--- src/rtl/spi_sched_pkg.sv ---
// Shared types and constants for the SPI transaction scheduler.
//   state_t      : scheduler FSM states
//   idx_w()      : requester index width, never below 1 bit
//   DEF_*        : default sizing/timing values used by the top-level parameters
package spi_sched_pkg;

  typedef enum logic [2:0] {
    S_IDLE,
    S_LOAD,
    S_START,
    S_WAIT_BUSY,
    S_WAIT_DONE,
    S_GAP,
    S_FINISH
  } state_t;

  localparam int DEF_NUM_REQ    = 2;
  localparam int DEF_IDX_W      = $clog2(DEF_NUM_REQ);
  localparam int DEF_DATA_WIDTH = 8;
  localparam int DEF_LEN_W      = 4;
  localparam int DEF_GAP_CYCLES = 25;
  localparam int DEF_BUSY_TO    = 16;

  function automatic int idx_w(input int n);
    return (n > 1) ? $clog2(n) : 1;
  endfunction

endpackage

--- src/rtl/spi_rr_arbiter.sv ---
// Round-robin requester pick.
//   clk, rst_n : clock, async active-low reset
//   req        : request vector
//   grant_en   : commit the current pick (moves the pointer onto the winner)
//   pick       : one-hot winner, combinational; search starts at pointer+1
// The pointer resets to NUM_REQ-1 so requester 0 wins the first arbitration.
module spi_rr_arbiter
  import spi_sched_pkg::*;
#(
  parameter int NUM_REQ = DEF_NUM_REQ,
  localparam int IDX_W  = idx_w(NUM_REQ)
) (
  input  logic               clk,
  input  logic               rst_n,
  input  logic [NUM_REQ-1:0] req,
  input  logic               grant_en,
  output logic [NUM_REQ-1:0] pick
);

  logic [IDX_W-1:0] ptr;
  logic [IDX_W-1:0] sel;
  logic             f_all;
  logic             f_hi;
  int               lo_all;
  int               lo_hi;

  // Lowest requester above the pointer wins; if none, wrap to lowest overall.
  always_comb begin
    f_all  = 1'b0;
    f_hi   = 1'b0;
    lo_all = 0;
    lo_hi  = 0;
    for (int i = NUM_REQ - 1; i >= 0; i--) begin
      if (req[i]) begin
        lo_all = i;
        f_all  = 1'b1;
        if (i > int'(ptr)) begin
          lo_hi = i;
          f_hi  = 1'b1;
        end
      end
    end
    sel  = f_hi ? IDX_W'(lo_hi) : IDX_W'(lo_all);
    pick = f_all ? (NUM_REQ'(1) << sel) : '0;
  end

  always_ff @(posedge clk or negedge rst_n) begin
    if (!rst_n)                ptr <= IDX_W'(NUM_REQ - 1);
    else if (grant_en && f_all) ptr <= sel;
  end

endmodule

--- src/rtl/spi_txn_scheduler.sv ---
// Arbitrates NUM_REQ requesters onto one spi_master and sequences their bursts.
//   clk, rst_n          : clock, async active-low reset
//   req/req_rd/req_len  : request level, read flag, frame count (sampled at grant)
//   wr_data             : per-requester next TX byte
//   gnt                 : one-hot owner, held for the whole burst
//   wr_ack / rd_valid   : per-owner byte captured / rd_data updated pulses
//   rd_data             : last byte received
//   done / err          : burst end pulse / timeout flag alongside done
//   spi_*               : spi_master start strobes, tx byte, rx byte, busy
// Flow per frame: LOAD -> START -> WAIT_BUSY -> WAIT_DONE -> (GAP -> LOAD | FINISH).
module spi_txn_scheduler
  import spi_sched_pkg::*;
#(
  parameter int NUM_REQ    = DEF_NUM_REQ,
  parameter int DATA_WIDTH = DEF_DATA_WIDTH,
  parameter int LEN_W      = DEF_LEN_W,
  parameter int GAP_CYCLES = DEF_GAP_CYCLES,
  parameter int BUSY_TO    = DEF_BUSY_TO
) (
  input  logic                          clk,
  input  logic                          rst_n,
  input  logic [NUM_REQ-1:0]            req,
  input  logic [NUM_REQ-1:0]            req_rd,
  input  logic [NUM_REQ*LEN_W-1:0]      req_len,
  input  logic [NUM_REQ*DATA_WIDTH-1:0] wr_data,
  output logic [NUM_REQ-1:0]            gnt,
  output logic [NUM_REQ-1:0]            wr_ack,
  output logic [DATA_WIDTH-1:0]         rd_data,
  output logic [NUM_REQ-1:0]            rd_valid,
  output logic [NUM_REQ-1:0]            done,
  output logic [NUM_REQ-1:0]            err,
  output logic                          spi_start_tx,
  output logic                          spi_start_rx,
  output logic [DATA_WIDTH-1:0]         spi_tx_data,
  input  logic [DATA_WIDTH-1:0]         spi_rx_data,
  input  logic                          spi_busy
);

  localparam int TO_W  = $clog2(BUSY_TO + 1);
  localparam int GAP_W = $clog2(GAP_CYCLES + 1);

  state_t state, nxt;

  logic [NUM_REQ-1:0][LEN_W-1:0]      len_arr;
  logic [NUM_REQ-1:0][DATA_WIDTH-1:0] wr_arr;
  logic [NUM_REQ-1:0]                 pick;
  logic                               grant_en;
  logic [LEN_W-1:0]                   pick_len, len_q, cnt, cnt_inc;
  logic                               pick_rd, rd_q, err_q;
  logic [DATA_WIDTH-1:0]              own_wr;
  logic [TO_W-1:0]                    to_cnt;
  logic [GAP_W-1:0]                   gap_cnt;
  logic                               to_hit, gap_hit;

  assign len_arr = req_len;
  assign wr_arr  = wr_data;

  // Foreign activity on the bus blocks arbitration entirely.
  assign grant_en = (state == S_IDLE) && (|req) && !spi_busy;
  assign cnt_inc  = cnt + LEN_W'(1);
  assign to_hit   = (to_cnt == TO_W'(BUSY_TO - 1));
  assign gap_hit  = (gap_cnt == GAP_W'(GAP_CYCLES - 1));

  spi_rr_arbiter #(.NUM_REQ(NUM_REQ)) u_arb (
    .clk      (clk),
    .rst_n    (rst_n),
    .req      (req),
    .grant_en (grant_en),
    .pick     (pick)
  );

  // One-hot muxes: candidate's len/rd at arbitration, owner's byte at LOAD.
  always_comb begin
    pick_len = '0;
    pick_rd  = 1'b0;
    own_wr   = '0;
    for (int i = 0; i < NUM_REQ; i++) begin
      if (pick[i]) begin
        pick_len = len_arr[i];
        pick_rd  = req_rd[i];
      end
      own_wr = own_wr | (wr_arr[i] & {DATA_WIDTH{gnt[i]}});
    end
  end

  always_ff @(posedge clk or negedge rst_n) begin
    if (!rst_n) state <= S_IDLE;
    else        state <= nxt;
  end

  always_comb begin
    nxt          = state;
    wr_ack       = '0;
    spi_start_tx = 1'b0;
    spi_start_rx = 1'b0;
    done         = '0;
    err          = '0;
    case (state)
      S_IDLE:      if (grant_en) nxt = (pick_len == '0) ? S_FINISH : S_LOAD;
      S_LOAD: begin
        if (!rd_q) wr_ack = gnt;
        nxt = S_START;
      end
      S_START: begin
        spi_start_tx = !rd_q;
        spi_start_rx = rd_q;
        nxt          = S_WAIT_BUSY;
      end
      S_WAIT_BUSY: begin
        if (spi_busy)    nxt = S_WAIT_DONE;
        else if (to_hit) nxt = S_FINISH;
      end
      // A busy glitch still completes the frame here; the follow-up 1 lands in GAP.
      S_WAIT_DONE: if (!spi_busy) nxt = (cnt_inc == len_q) ? S_FINISH : S_GAP;
      S_GAP:       if (gap_hit) nxt = S_LOAD;
      S_FINISH: begin
        done = gnt;
        err  = err_q ? gnt : '0;
        nxt  = S_IDLE;
      end
      default:     nxt = S_IDLE;
    endcase
  end

  always_ff @(posedge clk or negedge rst_n) begin
    if (!rst_n) begin
      gnt         <= '0;
      len_q       <= '0;
      rd_q        <= 1'b0;
      cnt         <= '0;
      err_q       <= 1'b0;
      to_cnt      <= '0;
      gap_cnt     <= '0;
      spi_tx_data <= '0;
      rd_data     <= '0;
      rd_valid    <= '0;
    end else begin
      // rd_data and rd_valid become visible together, one cycle after busy falls.
      rd_valid <= (state == S_WAIT_DONE && !spi_busy && rd_q) ? gnt : '0;
      case (state)
        S_IDLE: if (grant_en) begin
          gnt   <= pick;
          len_q <= pick_len;
          rd_q  <= pick_rd;
          cnt   <= '0;
          err_q <= 1'b0;
        end
        S_LOAD: begin
          spi_tx_data <= rd_q ? '0 : own_wr;
          to_cnt      <= '0;
        end
        S_WAIT_BUSY: if (!spi_busy) begin
          if (to_hit) err_q <= 1'b1;
          if (to_cnt != TO_W'(BUSY_TO)) to_cnt <= to_cnt + TO_W'(1);
        end
        S_WAIT_DONE: if (!spi_busy) begin
          cnt     <= cnt_inc;
          gap_cnt <= '0;
          if (rd_q) rd_data <= spi_rx_data;
        end
        S_GAP:    gap_cnt <= gap_cnt + GAP_W'(1);
        S_FINISH: gnt <= '0;
        default: ;
      endcase
    end
  end

endmodule

--- config.mk ---
export PLATFORM = asap7
export DESIGN_NAME = spi_txn_scheduler
export DESIGN_NICKNAME = d
export VERILOG_FILES = /design/src/rtl/spi_sched_pkg.sv /design/src/rtl/spi_rr_arbiter.sv /design/src/rtl/spi_txn_scheduler.sv
export SDC_FILE = /design/constraint.sdc
export NUM_CORES = 1
export LEC_CHECK = 0
export BUFFER_PORTS_ARGS = -buffer_cell BUFx4_ASAP7_75t_R
export CAP_MARGIN = 20
export CORE_MARGIN = 3
export CORE_UTILIZATION = 59
export CORNER = TC
export CTS_BUF_LIST = BUFx16f_ASAP7_75t_R
export CTS_CLUSTER_DIAMETER = 15
export DETAILED_ROUTE_END_ITERATION = 10
export PLACE_DENSITY = 0.87
export SYNTH_ARGS = -nofsm -noshare
export SYNTH_HDL_FRONTEND = slang
export SYNTH_SLANG_ARGS = --single-unit
--- constraint.sdc ---
# times in ps, capacitances in fF
create_clock -name clk -period 620 [get_ports clk]
set_input_delay 124 -clock clk [delete_from_list [all_inputs] [get_ports clk]]
set_output_delay 124 -clock clk [all_outputs]
set_load 1 [all_outputs]
--- asap7_excerpts/config.mk ---
# Some lines of asap7/config.mk
# A value set with ?= is a default, which the design's own settings replace.
export DONT_USE_CELLS          = *x1p*_ASAP7* *xp*_ASAP7*
export DONT_USE_CELLS          += SDF* ICG*
export MIN_ROUTING_LAYER       ?= M2
export MIN_CLK_ROUTING_LAYER   ?= M4
export MAX_ROUTING_LAYER       ?= M7
--- asap7_excerpts/tech.lef ---
# Some lines of asap7/lef/asap7_tech_1x_201209.lef
LAYER M1
  TYPE ROUTING ;
  DIRECTION VERTICAL ;
  PITCH 0.036 ;
  WIDTH 0.018 ;
END M1
LAYER M2
  TYPE ROUTING ;
  DIRECTION HORIZONTAL ;
  WIDTH 0.018 ;
  PITCH 0.045 0.036 ;
END M2
LAYER M3
  TYPE ROUTING ;
  DIRECTION VERTICAL ;
  PITCH 0.036 ;
  WIDTH 0.018 ;
END M3
LAYER M4
  TYPE ROUTING ;
  DIRECTION HORIZONTAL ;
  PITCH 0.048 ;
  WIDTH 0.024 ;
END M4
LAYER M5
  TYPE ROUTING ;
  DIRECTION VERTICAL ;
  PITCH 0.048 ;
  WIDTH 0.024 ;
END M5
LAYER M6
  TYPE ROUTING ;
  DIRECTION HORIZONTAL ;
  PITCH 0.064 ;
  WIDTH 0.032 ;
END M6
LAYER M7
  TYPE ROUTING ;
  DIRECTION VERTICAL ;
  PITCH 0.064 ;
  WIDTH 0.032 ;
  TYPE ROUTING ;
  DIRECTION VERTICAL ;
END M7
# Some lines of asap7/lef/asap7sc7p5t_28_R_1x_220121a.lef
SITE asap7sc7p5t
  CLASS CORE ;
  SIZE 0.054 BY 0.270 ;
END asap7sc7p5t
--- asap7_excerpts/setRC.tcl ---
# Some lines of asap7/setRC.tcl
# Resistance in kohm and capacitance in fF, per um of wire. Final timing uses extracted values instead.
set_layer_rc -layer M2 -resistance 4.62311E-02 -capacitance 1.84542E-01
set_layer_rc -layer M3 -resistance 3.63251E-02 -capacitance 1.53955E-01
set_layer_rc -layer M4 -resistance 2.03083E-02 -capacitance 1.89434E-01
set_layer_rc -layer M5 -resistance 1.93005E-02 -capacitance 1.71593E-01
set_layer_rc -layer M6 -resistance 1.18619E-02 -capacitance 1.76146E-01
set_layer_rc -layer M7 -resistance 1.25311E-02 -capacitance 1.47030E-01
set_wire_rc -signal -resistance 3.23151E-02 -capacitance 1.73323E-01
set_wire_rc -clock -resistance 5.13971E-02 -capacitance 1.44549E-01
--- asap7_excerpts/cells.lib ---
/* An excerpt, not the whole library; the values are those that the flow read. It holds, for a
   selection of cell families, the type with the most instances after synthesis of the first run.
   Some cells of the worst setup path after synthesis of the first run are included. Delay tables
   are given for some arcs of that path, cut to the rows and columns near its slews and loads. Units
   and nominal conditions, the same in each file, are given once. Other cells, attributes and tables
   are omitted. */
/* asap7/lib/NLDM/asap7sc7p5t_AO_RVT_TT_nldm_211120.lib.gz */
library (asap7sc7p5t_AO_RVT_TT_nldm_211120) {
  delay_model : table_lookup;
  capacitive_load_unit (1,ff);
  leakage_power_unit : "1pW";
  time_unit : "1ps";
  voltage_unit : "1V";
  input_threshold_pct_fall : 50;
  input_threshold_pct_rise : 50;
  nom_temperature : 25;
  nom_voltage : 0.7;
  output_threshold_pct_fall : 50;
  output_threshold_pct_rise : 50;
  slew_lower_threshold_pct_fall : 10;
  slew_lower_threshold_pct_rise : 10;
  slew_upper_threshold_pct_fall : 90;
  slew_upper_threshold_pct_rise : 90;
  operating_conditions (PVT_0P7V_25C) {
    process : 1;
    temperature : 25;
    voltage : 0.7;
  }
  cell (AO21x1_ASAP7_75t_R) {
    area : 0.08748;
    leakage_power () {
      value : 121.333;
    }
    pin (Y) {
      direction : output;
      function : "(A1 * A2) + (B)";
    }
    pin (A1) {
      direction : input;
      capacitance : 0.556025;
    }
    pin (A2) {
      direction : input;
      capacitance : 0.57002;
    }
    pin (B) {
      direction : input;
      capacitance : 0.570737;
    }
  }
}
/* asap7/lib/NLDM/asap7sc7p5t_INVBUF_RVT_TT_nldm_220122.lib.gz */
library (asap7sc7p5t_INVBUF_RVT_TT_nldm_211120) {
  lu_table_template (delay_template_7x7_x1) {
    variable_1 : input_net_transition;
    variable_2 : total_output_net_capacitance;
  }
  cell (BUFx2_ASAP7_75t_R) {
    area : 0.0729;
    pin (Y) {
      direction : output;
      function : "A";
      timing () {
        related_pin : "A";
        timing_sense : positive_unate;
        timing_type : combinational;
        cell_fall (delay_template_7x7_x1) {
          index_1 ("20, 40, 80");
          index_2 ("2.88, 5.76, 11.52");
          values ( \
            "26.8191, 32.0155, 41.7962", \
            "33.4216, 38.7057, 48.4234", \
            "42.5447, 48.1008, 57.9234" \
          );
        }
      }
    }
    pin (A) {
      direction : input;
      capacitance : 0.534279;
    }
  }
  cell (INVx1_ASAP7_75t_R) {
    area : 0.04374;
    leakage_power () {
      value : 51.1588;
    }
    pin (Y) {
      direction : output;
      function : "!A";
    }
    pin (A) {
      direction : input;
      capacitance : 0.619928;
    }
  }
}
/* asap7/lib/NLDM/asap7sc7p5t_SEQ_RVT_TT_nldm_220123.lib */
library (asap7sc7p5t_SEQ_RVT_TT_nldm_220123) {
  lu_table_template (delay_template_7x7) {
    variable_1 : input_net_transition;
    variable_2 : total_output_net_capacitance;
  }
  cell (DFFASRHQNx1_ASAP7_75t_R) {
    area : 0.37908;
    leakage_power () {
      value : 288.555;
    }
    pin (QN) {
      direction : output;
      function : "IQN";
      timing () {
        related_pin : "CLK";
        timing_sense : non_unate;
        timing_type : rising_edge;
        cell_fall (delay_template_7x7) {
          index_1 ("5, 10");
          index_2 ("2.88, 5.76");
          values ( \
            "67.2161, 80.6453", \
            "68.9454, 82.3745" \
          );
        }
      }
    }
    pin (CLK) {
      direction : input;
      capacitance : 0.462899;
    }
    pin (D) {
      direction : input;
      capacitance : 0.561679;
    }
    pin (RESETN) {
      direction : input;
      capacitance : 0.73979;
    }
    pin (SETN) {
      direction : input;
      capacitance : 1.07945;
    }
    ff (IQN,IQNN) {
      clear : "!SETN";
      clocked_on : "CLK";
      next_state : "!D";
      preset : "!RESETN";
    }
  }
}
/* asap7/lib/NLDM/asap7sc7p5t_SIMPLE_RVT_TT_nldm_211120.lib.gz */
library (asap7sc7p5t_SIMPLE_RVT_TT_nldm_211120) {
  lu_table_template (delay_template_7x7_x1) {
    variable_1 : input_net_transition;
    variable_2 : total_output_net_capacitance;
  }
  cell (NOR2x1_ASAP7_75t_R) {
    area : 0.08748;
    pin (Y) {
      direction : output;
      function : "(!A * !B)";
      timing () {
        related_pin : "B";
        timing_sense : negative_unate;
        timing_type : combinational;
        cell_rise (delay_template_7x7_x1) {
          index_1 ("10, 20");
          index_2 ("0.72, 1.44");
          values ( \
            "9.71345, 12.7294", \
            "12.2779, 15.8252" \
          );
        }
      }
    }
    pin (A) {
      direction : input;
      capacitance : 1.00136;
    }
    pin (B) {
      direction : input;
      capacitance : 1.01718;
    }
  }
  cell (OR2x2_ASAP7_75t_R) {
    area : 0.08748;
    pin (Y) {
      direction : output;
      function : "(A) + (B)";
      timing () {
        related_pin : "B";
        timing_sense : positive_unate;
        timing_type : combinational;
        cell_fall (delay_template_7x7_x1) {
          index_1 ("20, 40");
          index_2 ("1.44, 2.88");
          values ( \
            "27.3217, 30.7461", \
            "33.2661, 36.7419" \
          );
        }
      }
    }
    pin (A) {
      direction : input;
      capacitance : 0.506717;
    }
    pin (B) {
      direction : input;
      capacitance : 0.520764;
    }
  }
  cell (OR3x1_ASAP7_75t_R) {
    area : 0.08748;
    pin (Y) {
      direction : output;
      function : "(A) + (B) + (C)";
      timing () {
        related_pin : "B";
        timing_sense : positive_unate;
        timing_type : combinational;
        cell_fall (delay_template_7x7_x1) {
          index_1 ("20, 40");
          index_2 ("2.88, 5.76");
          values ( \
            "40.4876, 50.7821", \
            "45.0603, 55.3883" \
          );
        }
      }
    }
    pin (A) {
      direction : input;
      capacitance : 0.591509;
    }
    pin (B) {
      direction : input;
      capacitance : 0.553062;
    }
    pin (C) {
      direction : input;
      capacitance : 0.553348;
    }
  }
}
=== The excerpt's cells in the synthesized netlist of the first run ===
{| class="wikitable"
|+ Instances and area
! cell type !! number !! area of all instances (µm²)
|-
| DFFASRHQNx1 || 44 || 16.680
|-
| INVx1 || 41 || 1.793
|-
| AO21x1 || 20 || 1.750
|-
| OR3x1 || 14 || 1.225
|-
| OR2x2 || 10 || 0.875
|-
| NOR2x1 || 9 || 0.787
|-
| BUFx2 || 5 || 0.364
|-
| types not in the excerpt (23) || 106 || 12.028
|-
| total || 249 || 35.502
|}

=== Worst setup path after synthesis of the first run, arc by arc ===
No wires, ideal clock.

* Path kind: register to output
* Clock arrival at the launching flip-flop: 0.0 ps

{| class="wikitable"
|+ Arcs
! cell type !! pins !! edges !! slew at the input (ps) !! load capacitance (fF) !! arc delay (ps) !! output arrival (ps)
|-
| DFFASRHQNx1 || CLK->QN || rise->fall || 0.0 || 3.40 || 67.9 || 67.9
|-
| BUFx2 || A->Y || fall->fall || 41.5 || 6.68 || 40.6 || 108.5
|-
| OR3x1 || B->Y || fall->fall || 27.2 || 3.41 || 44.1 || 152.6
|-
| OR2x2 || B->Y || fall->fall || 29.6 || 2.03 || 31.6 || 184.2
|-
| NOR2x1 || B->Y || fall->rise || 13.6 || 1.00 || 11.9 || 196.1
|}

* Arrival time: 196.1 ps
* Required time: 496.0 ps
* Slack: 299.9 ps

==> results.sh, run 1 <==
export IMPL_critPathCaptureType="output pin"
export IMPL_status="finished, final reports clean"
export IMPL_nets=396
export IMPL_clock_skew_ps=2.547
export IMPL_hold_buffers=0
export IMPL_worst_slew_margin_rel=0.6539
export IMPL_synth_top_cell_by_area="DFFASRHQNx1"
export IMPL_p_total_uw=418.9
export IMPL_ios=67
export IMPL_gp_congestion=0.5644
export IMPL_synth_common_cells="DFFASRHQNx1, INVx1, AO21x1, AND2x2, OA21x2"
export IMPL_yosysMostFrequentCell="DFFASRHQNx1"
export IMPL_syn_mean_instance_area_um2=0.1426
export IMPL_die_y_um=13.76
export IMPL_clkLatencyLatePin_ps=41
export IMPL_placeableCoreArea_um2=56.29
export IMPL_synth_distinct_cells=30
export IMPL_ys_ff_latch=44
export IMPL_synth_main_ff_cell="DFFASRHQNx1"
export IMPL_start_kind="register"
export IMPL_power_per_cell_area_nw_per_um2=8940
export IMPL_setup_tns_ps=0
export IMPL_wirelength_um=857
export IMPL_post_route_min_period_ps=412.5
export IMPL_dp_hpwl_um=705.9
export IMPL_syn2layout_area_growth_pct=31.99
export IMPL_n_antenna_cell=0
export IMPL_cts_sinks=44
export IMPL_synth_warnings=1
export IMPL_finalCritPeriodShare=0.6653
export IMPL_critPathMaxStageDelay_ps=85
export IMPL_cts_root_buf="BUFx16f"
export IMPL_postCtsSetupBuffers=0
export IMPL_ctsResizeCount=0
export IMPL_hp_class="reg2reg"
export IMPL_port_buffers=66
export IMPL_routed_top_layer="M5"
export IMPL_layout_setup_ws_ps=207.5
export IMPL_setup_violations=0
export IMPL_dp_worst_setup_slack_ps=255.6
export IMPL_vias=2768
export IMPL_path_class="reg2out"
export IMPL_fp_dieW_um=13.76
export IMPL_ant_nets=0
export IMPL_path_max_fanout=9
export IMPL_grt_start_max_net_pins=45
export IMPL_grt_usage=0.05293
export IMPL_drv_slew=0
export IMPL_drtIter0Drc=119
export IMPL_syn_inst=249
export IMPL_cts_max_level=2
export IMPL_ir_drop_uv=2559
export IMPL_first_global_vias=2534
export IMPL_layout_drive_gt1_share=0.3799
export IMPL_hold_viol_final=0
export IMPL_design_die_area_um2=189.3
export IMPL_synth_area_um2=35.50
export IMPL_fmax_mhz=2424
export IMPL_wl_m3_um=388
export IMPL_cts_tree="done"
export IMPL_arrival_ps=288
export IMPL_first_pass_iters=4
export IMPL_ys_seq_area_frac=0.4698
export IMPL_path_clk_slew_ps=11
export IMPL_routedWlPerCell_um=2.080
export IMPL_whs_ps=56.61
export IMPL_drc=0
export IMPL_routed_wl_m4_um=144
export IMPL_path_cells="INVx1 -> AND3x1 -> AND3x1 -> BUFx4"
export IMPL_synth_area_leaders="DFFASRHQNx1, INVx1, AO21x1"
export IMPL_clk_path_buf_depth=2
export IMPL_vias_per_cell=6.718
export IMPL_overflow=0
export IMPL_rows=27
export IMPL_crit_top_cell="AND3x1"
export IMPL_cts_buffers=5
export IMPL_fin_util=0.8324
export IMPL_netlist_area_leader_share=0.4698
export IMPL_async_flop_share=1.000
export IMPL_start_util=0.6307
export IMPL_cpMaxStageDelayCell="DFFASRHQNx1"
export IMPL_grt_pass1_wl_um=1300
export IMPL_worst_slew_pin_slew_ps=110.8
export IMPL_wirelength_m2_um=270
export IMPL_worstPathRequired_ps=496
export IMPL_rsz0062_at_grt="false"
export IMPL_cap_violations=0
export IMPL_p_leak_nw=36.08
==> through the flow <==
| stage | cell area [um^2] | cells |
|---|---|---|
| floorplan | 37.38 | 292 |
| global placement | 45.07 | 404 |
| detailed placement | 45.07 | 404 |
| CTS | 46.86 | 412 |
| global route | 46.86 | 412 |
| finish | 46.86 | 412 |
==> where the power goes <==
group	leakage [nW]	switching (mW)	internal [mW]
clock network	2.74	0.0324	0.0571
registers	7.03	0.0291	0.113
logic	26.3	0.0873	0.0997
total	36.1	0.149	0.270
==> path summary, 6_finish.rpt <==
check                              to  slack [ps]  startpoint  cells after the start
setup reg to reg            to_cnt[3]         306    state[2]                      5
hold / removal              to_cnt[4]          57   to_cnt[4]                      1
setup / recovery            wr_ack[1]         208    state[0]                      4
min in group asynchronous  gap_cnt[0]          99       rst_n                      1
max in group asynchronous   u_arb.ptr         458       rst_n                      1
hold reg to reg             to_cnt[4]          57   to_cnt[4]                      1
==> cell type report <==
class                      count  area [um^2]
clock buffer                   5        1.604
sequential                    44        16.68
tie                           44        1.925
timing repair buffer          66        6.736
multi-input combinational    154        16.30
inverter                      42        1.852
clock inverter                 3       0.1895
fill                         253        9.433
tap                           54        1.575
==> registers in the layout, summed over array words and instances, names as in the netlist <==
name         cells
gnt              2
cnt              4
rd_data          8
gap_cnt          5
len_q            4
rd_valid         2
state            3
spi_tx_data      8
err_q            1
to_cnt           5
u_arb.ptr        1
rd_q             1
==> critical path: cells and delay by family, from the launching register on <==
| family | cells | cell delay (ps) |
|---|---|---|
| buffers and inverters | 2 | 75 |
| DFF | 1 | 85 |
| and+or+nand+nor | 2 | 87 |
==> metal layers <==
layer,vias to the layer above,global-route usage
M1,1040,-
M2,1474,0.1030
M3,213,0.09715
M4,41,0.03670
M5,0,0.02415
M6,0,0
M7,-,0
==> cell families after synthesis <==
family / share of synthesized area
AOI/OAI and AO/OA: 0.2497
xor gates and xnor gates: 0.01355
buffers and inverters: 0.06982
DFF: 0.4698
other: 0.001232
and+or+nand+nor: 0.1959
==> layout by cell type, fill, tap and decap left out <==
master       instances
AO21x1              20
OA33x2               1
OR3x1               14
AND2x2              19
DFFASRHQNx1         44
INVx2                2
OR5x1                1
AO32x1               2
OA21x2              15
OAI21x1              8
NAND2x1              4
AO221x1              5
AOI22x1              3
INVx1               42
AND4x1               3
OA211x2              4
XNOR2x2              3
BUFx4               66
NOR3x1               2
BUFx16f              5
TIEHIx1             44
OR4x1                5
INVx4                1
AND3x1               8
OR2x2               10
AOI211x1             2
AND3x2               1
NOR2x1               9
AO22x1               1
AO222x2              9
AOI21x1              5
Note: power is estimated with default switching activity, not from simulation.
==> inputs of run 2 (changes only) <==
--- a/config.mk
+++ b/config.mk
@@ -5,15 +5,16 @@
 export SDC_FILE = /design/constraint.sdc
 export NUM_CORES = 1
 export LEC_CHECK = 0
+export ABC_AREA = 1
 export BUFFER_PORTS_ARGS = -buffer_cell BUFx4_ASAP7_75t_R
 export CAP_MARGIN = 20
 export CORE_MARGIN = 3
-export CORE_UTILIZATION = 59
+export CORE_UTILIZATION = 55
 export CORNER = TC
 export CTS_BUF_LIST = BUFx16f_ASAP7_75t_R
 export CTS_CLUSTER_DIAMETER = 15
 export DETAILED_ROUTE_END_ITERATION = 10
-export PLACE_DENSITY = 0.87
+export PLACE_DENSITY = 0.81
 export SYNTH_ARGS = -nofsm -noshare
 export SYNTH_HDL_FRONTEND = slang
 export SYNTH_SLANG_ARGS = --single-unit
==> constraint.sdc (replaced) <==
# times in ps, capacitances in fF
create_clock -name clk -period 400 [get_ports clk]
set_input_delay 80 -clock clk [delete_from_list [all_inputs] [get_ports clk]]
set_output_delay 80 -clock clk [all_outputs]
set_load 1 [all_outputs]
==> run 2 against run 1 <==
Routed wire length shrank 1.9%. Sequential power grew 66%. Clock skew grew 0.37 ps. First-iteration DRC count shrank 29%. Setup slack lost 160 ps. Global-route usage shrank 0.50 points. Synthesized cell count grew 16%. Clock-buffer cell count is the same. Clock power grew 60%. Core utilization shrank 8.9 points. Area after synthesis grew 9.5%. Sequential share of layout area shrank 2.5 points.
==> results.sh, run 2 <==
export IMPL_status="finished, final reports clean"
export IMPL_async_flop_share=1.000
export IMPL_wirelength_m2_um=327
export IMPL_path_max_fanout=9
export IMPL_gp_congestion=0.5382
export IMPL_synth_area_um2=38.89
export IMPL_fmax_mhz=2868
export IMPL_nets=437
export IMPL_vias_per_cell=5.989
export IMPL_drc=0
export IMPL_crit_top_cell="AND3x1"
export IMPL_clock_skew_ps=2.921
export IMPL_grt_usage=0.04798
export IMPL_port_buffers=66
export IMPL_postCtsSetupBuffers=0
export IMPL_syn2layout_area_growth_pct=29.66
export IMPL_rsz0062_at_grt="false"
export IMPL_overflow=0
export IMPL_top_regs="rd_data (8), spi_tx_data (8)"
export IMPL_ant_nets=0
export IMPL_start_util=0.5736
export IMPL_grt_pass1_wl_um=1303
export IMPL_syn_mean_instance_area_um2=0.1350
export IMPL_critPathCaptureType="output pin"
export IMPL_final_common_cell="BUFx4"
export IMPL_n_antenna_cell=0
export IMPL_dp_worst_setup_slack_ps=97.14
export IMPL_synth_area_leaders="DFFASRHQNx1, NOR2x1, INVx1"
export IMPL_post_synth_xor_area_fraction=0.03300
export IMPL_ys_seq_area_frac=0.4289
export IMPL_design_die_area_um2=207.6
export IMPL_grt_start_max_net_pins=45
export IMPL_placeableCoreArea_um2=67.80
export IMPL_fp_dieW_um=14.41
export IMPL_synth_distinct_cells=33
export IMPL_synth_comb_area_leader="simple AND/OR/NAND/NOR gates"
export IMPL_synth_main_ff_cell="DFFASRHQNx1"
export IMPL_setup_violations=0
export IMPL_yosysMostFrequentCell="INVx1"
export IMPL_synth_compound_area_frac=0.1957
export IMPL_synthAdderAreaFrac=0
export IMPL_mostFrequentLayoutCells="BUFx4, INVx1, NOR2x1, DFFASRHQNx1, TIEHIx1"
export IMPL_cts_root_buf="BUFx16f"
export IMPL_first_global_vias=2525
export IMPL_p_sw_uw=279.7
export IMPL_hp_class="in2async"
export IMPL_intPower_uw=451.7
export IMPL_post_route_min_period_ps=348.7
export IMPL_cap_violations=0
export IMPL_clk_path_buf_depth=2
export IMPL_hold_viol_final=0
export IMPL_clkLatencyLatePin_ps=41
export IMPL_pwr_share_clk=0.196
export IMPL_path_clk_slew_ps=13
export IMPL_routedWlPerCell_um=1.832
export IMPL_cts_sinks=44
export IMPL_arrival_ps=269
export IMPL_seq_power_share=0.323
export IMPL_synth_top_cell_by_area="DFFASRHQNx1"
export IMPL_dpl_instance_area_um2=48.58
export IMPL_swShare=0.3824
export IMPL_netlist_area_leader_share=0.4289
export IMPL_ctsResizeCount=0
export IMPL_ys_ff_latch=44
export IMPL_rows=30
export IMPL_drv_slew=0
export IMPL_dp_hpwl_um=685.2
export IMPL_path_class="reg2out"
export IMPL_hold_buffers=0
export IMPL_cts_tree="done"
export IMPL_power_per_cell_area_nw_per_um2=14510
export IMPL_pwr_share_comb=0.482
export IMPL_vias=2749
export IMPL_worstPathRequired_ps=320
export IMPL_wl_m3_um=362
export IMPL_layout_drive_gt1_share=0.3208
export IMPL_p_leak_nw=37.65
export IMPL_cts_max_level=2
export IMPL_finalCritPeriodShare=0.8717
export IMPL_wirelength_um=841
export IMPL_synth_warnings=1
export IMPL_worst_slew_pin_slew_ps=116.0
export IMPL_syn_inst=288
export IMPL_setup_tns_ps=0
export IMPL_cts_buffers=5
export IMPL_first_pass_iters=4
export IMPL_die_y_um=14.41
export IMPL_routed_wl_m4_um=112
export IMPL_synth_common_cells="INVx1, DFFASRHQNx1, NOR2x1, AND2x2, AOI21x1"
export IMPL_critPathMaxStageDelay_ps=81
export IMPL_drtIter0Drc=84
export IMPL_ios=67
export IMPL_cpMaxStageDelayCell="DFFASRHQNx1"
export IMPL_synth_simple_area_share=0.2445
export IMPL_path_cells="INVx2 -> AND3x1 -> AND3x1 -> BUFx4"
export IMPL_start_kind="register"
export IMPL_nFillCells=376
export IMPL_finalInstanceArea_um2=50.42
export IMPL_layout_setup_ws_ps=51.31
export IMPL_worst_slew_margin_rel=0.6376
export IMPL_ir_drop_uv=4178
==> run 2: cells by family after synthesis <==
group                     Yosys count
and+or+nand+nor                    99
other                               1
AOI/OAI and AO/OA                  65
DFF                                44
buffers and inverters              71
xor gates and xnor gates            8
==> run 2: area by class of cell <==
cell class              count  area (um^2)  area share
multi-input cells         172        18.40      0.3650
flip-flops and latches     44        16.68      0.3308
repair buffers             67        6.823      0.1353
inverters                  64        3.003     0.05957
tie cells                  44        1.925     0.03817
well taps                  60        1.750     0.03470
clock buffers               5        1.604     0.03181
clock inverters             3       0.2333    0.004627
==> run 2: per-stage QoR <==
stage	total power, mW	hold slack (ps)	std cells	utilization
floorplan	0.5080	53.33	331	-
global placement	0.5884	60.24	451	0.7166
detailed placement	0.5920	60.72	451	0.7166
CTS	0.7360	60.34	459	0.7437
global route	0.7597	56.42	459	0.7437
finish	0.7315	54.51	459	0.7437
==> run 2: routing by layer <==
layer | GRT usage | vias up | share of wire
M3 | 0.08350 | 149 | 0.43
M1 | - | 1086 | -
M4 | 0.02515 | 33 | 0.13
M7 | 0 | - | 0
M6 | 0 | 0 | 0
M5 | 0.01888 | 0 | 0.045
M2 | 0.1083 | 1481 | 0.39
==> run 2: path summary, 6_finish.rpt <==
| path | start | endpoint | slack, ps | cells past startpoint |
|---|---|---|---|---|
| max in group asynchronous | rst_n | u_arb.ptr | 288 | 1 |
| worst max register to register | state[2] | to_cnt[0] | 110 | 6 |
| worst min register to register | len_q[0] | len_q[0] | 60 | 1 |
| worst min-delay path | rst_n | rd_data[7] | 55 | 1 |
| min in group clk | len_q[0] | len_q[0] | 60 | 1 |
| worst max-delay path | state[0] | wr_ack[1] | 51 | 4 |
==> run 2: worst max-delay path, delay by kind of cell, from the launching register on <==
kind / cells / cell delay [ps]
AND/OR/NAND/NOR: 2 / 84
flip-flops: 1 / 81
buffers and inverters: 2 / 62
==> run 2: power groups by stage <==
stage          sequential [mW]  clock (mW)  combinational [mW]
3_3_place_gp             0.237           0               0.352
2_1_floorplan            0.227           0               0.281
6_report                 0.236       0.143               0.352
5_1_grt                  0.240       0.148               0.372
4_1_cts                  0.236       0.144               0.356
3_5_place_dp             0.238           0               0.354
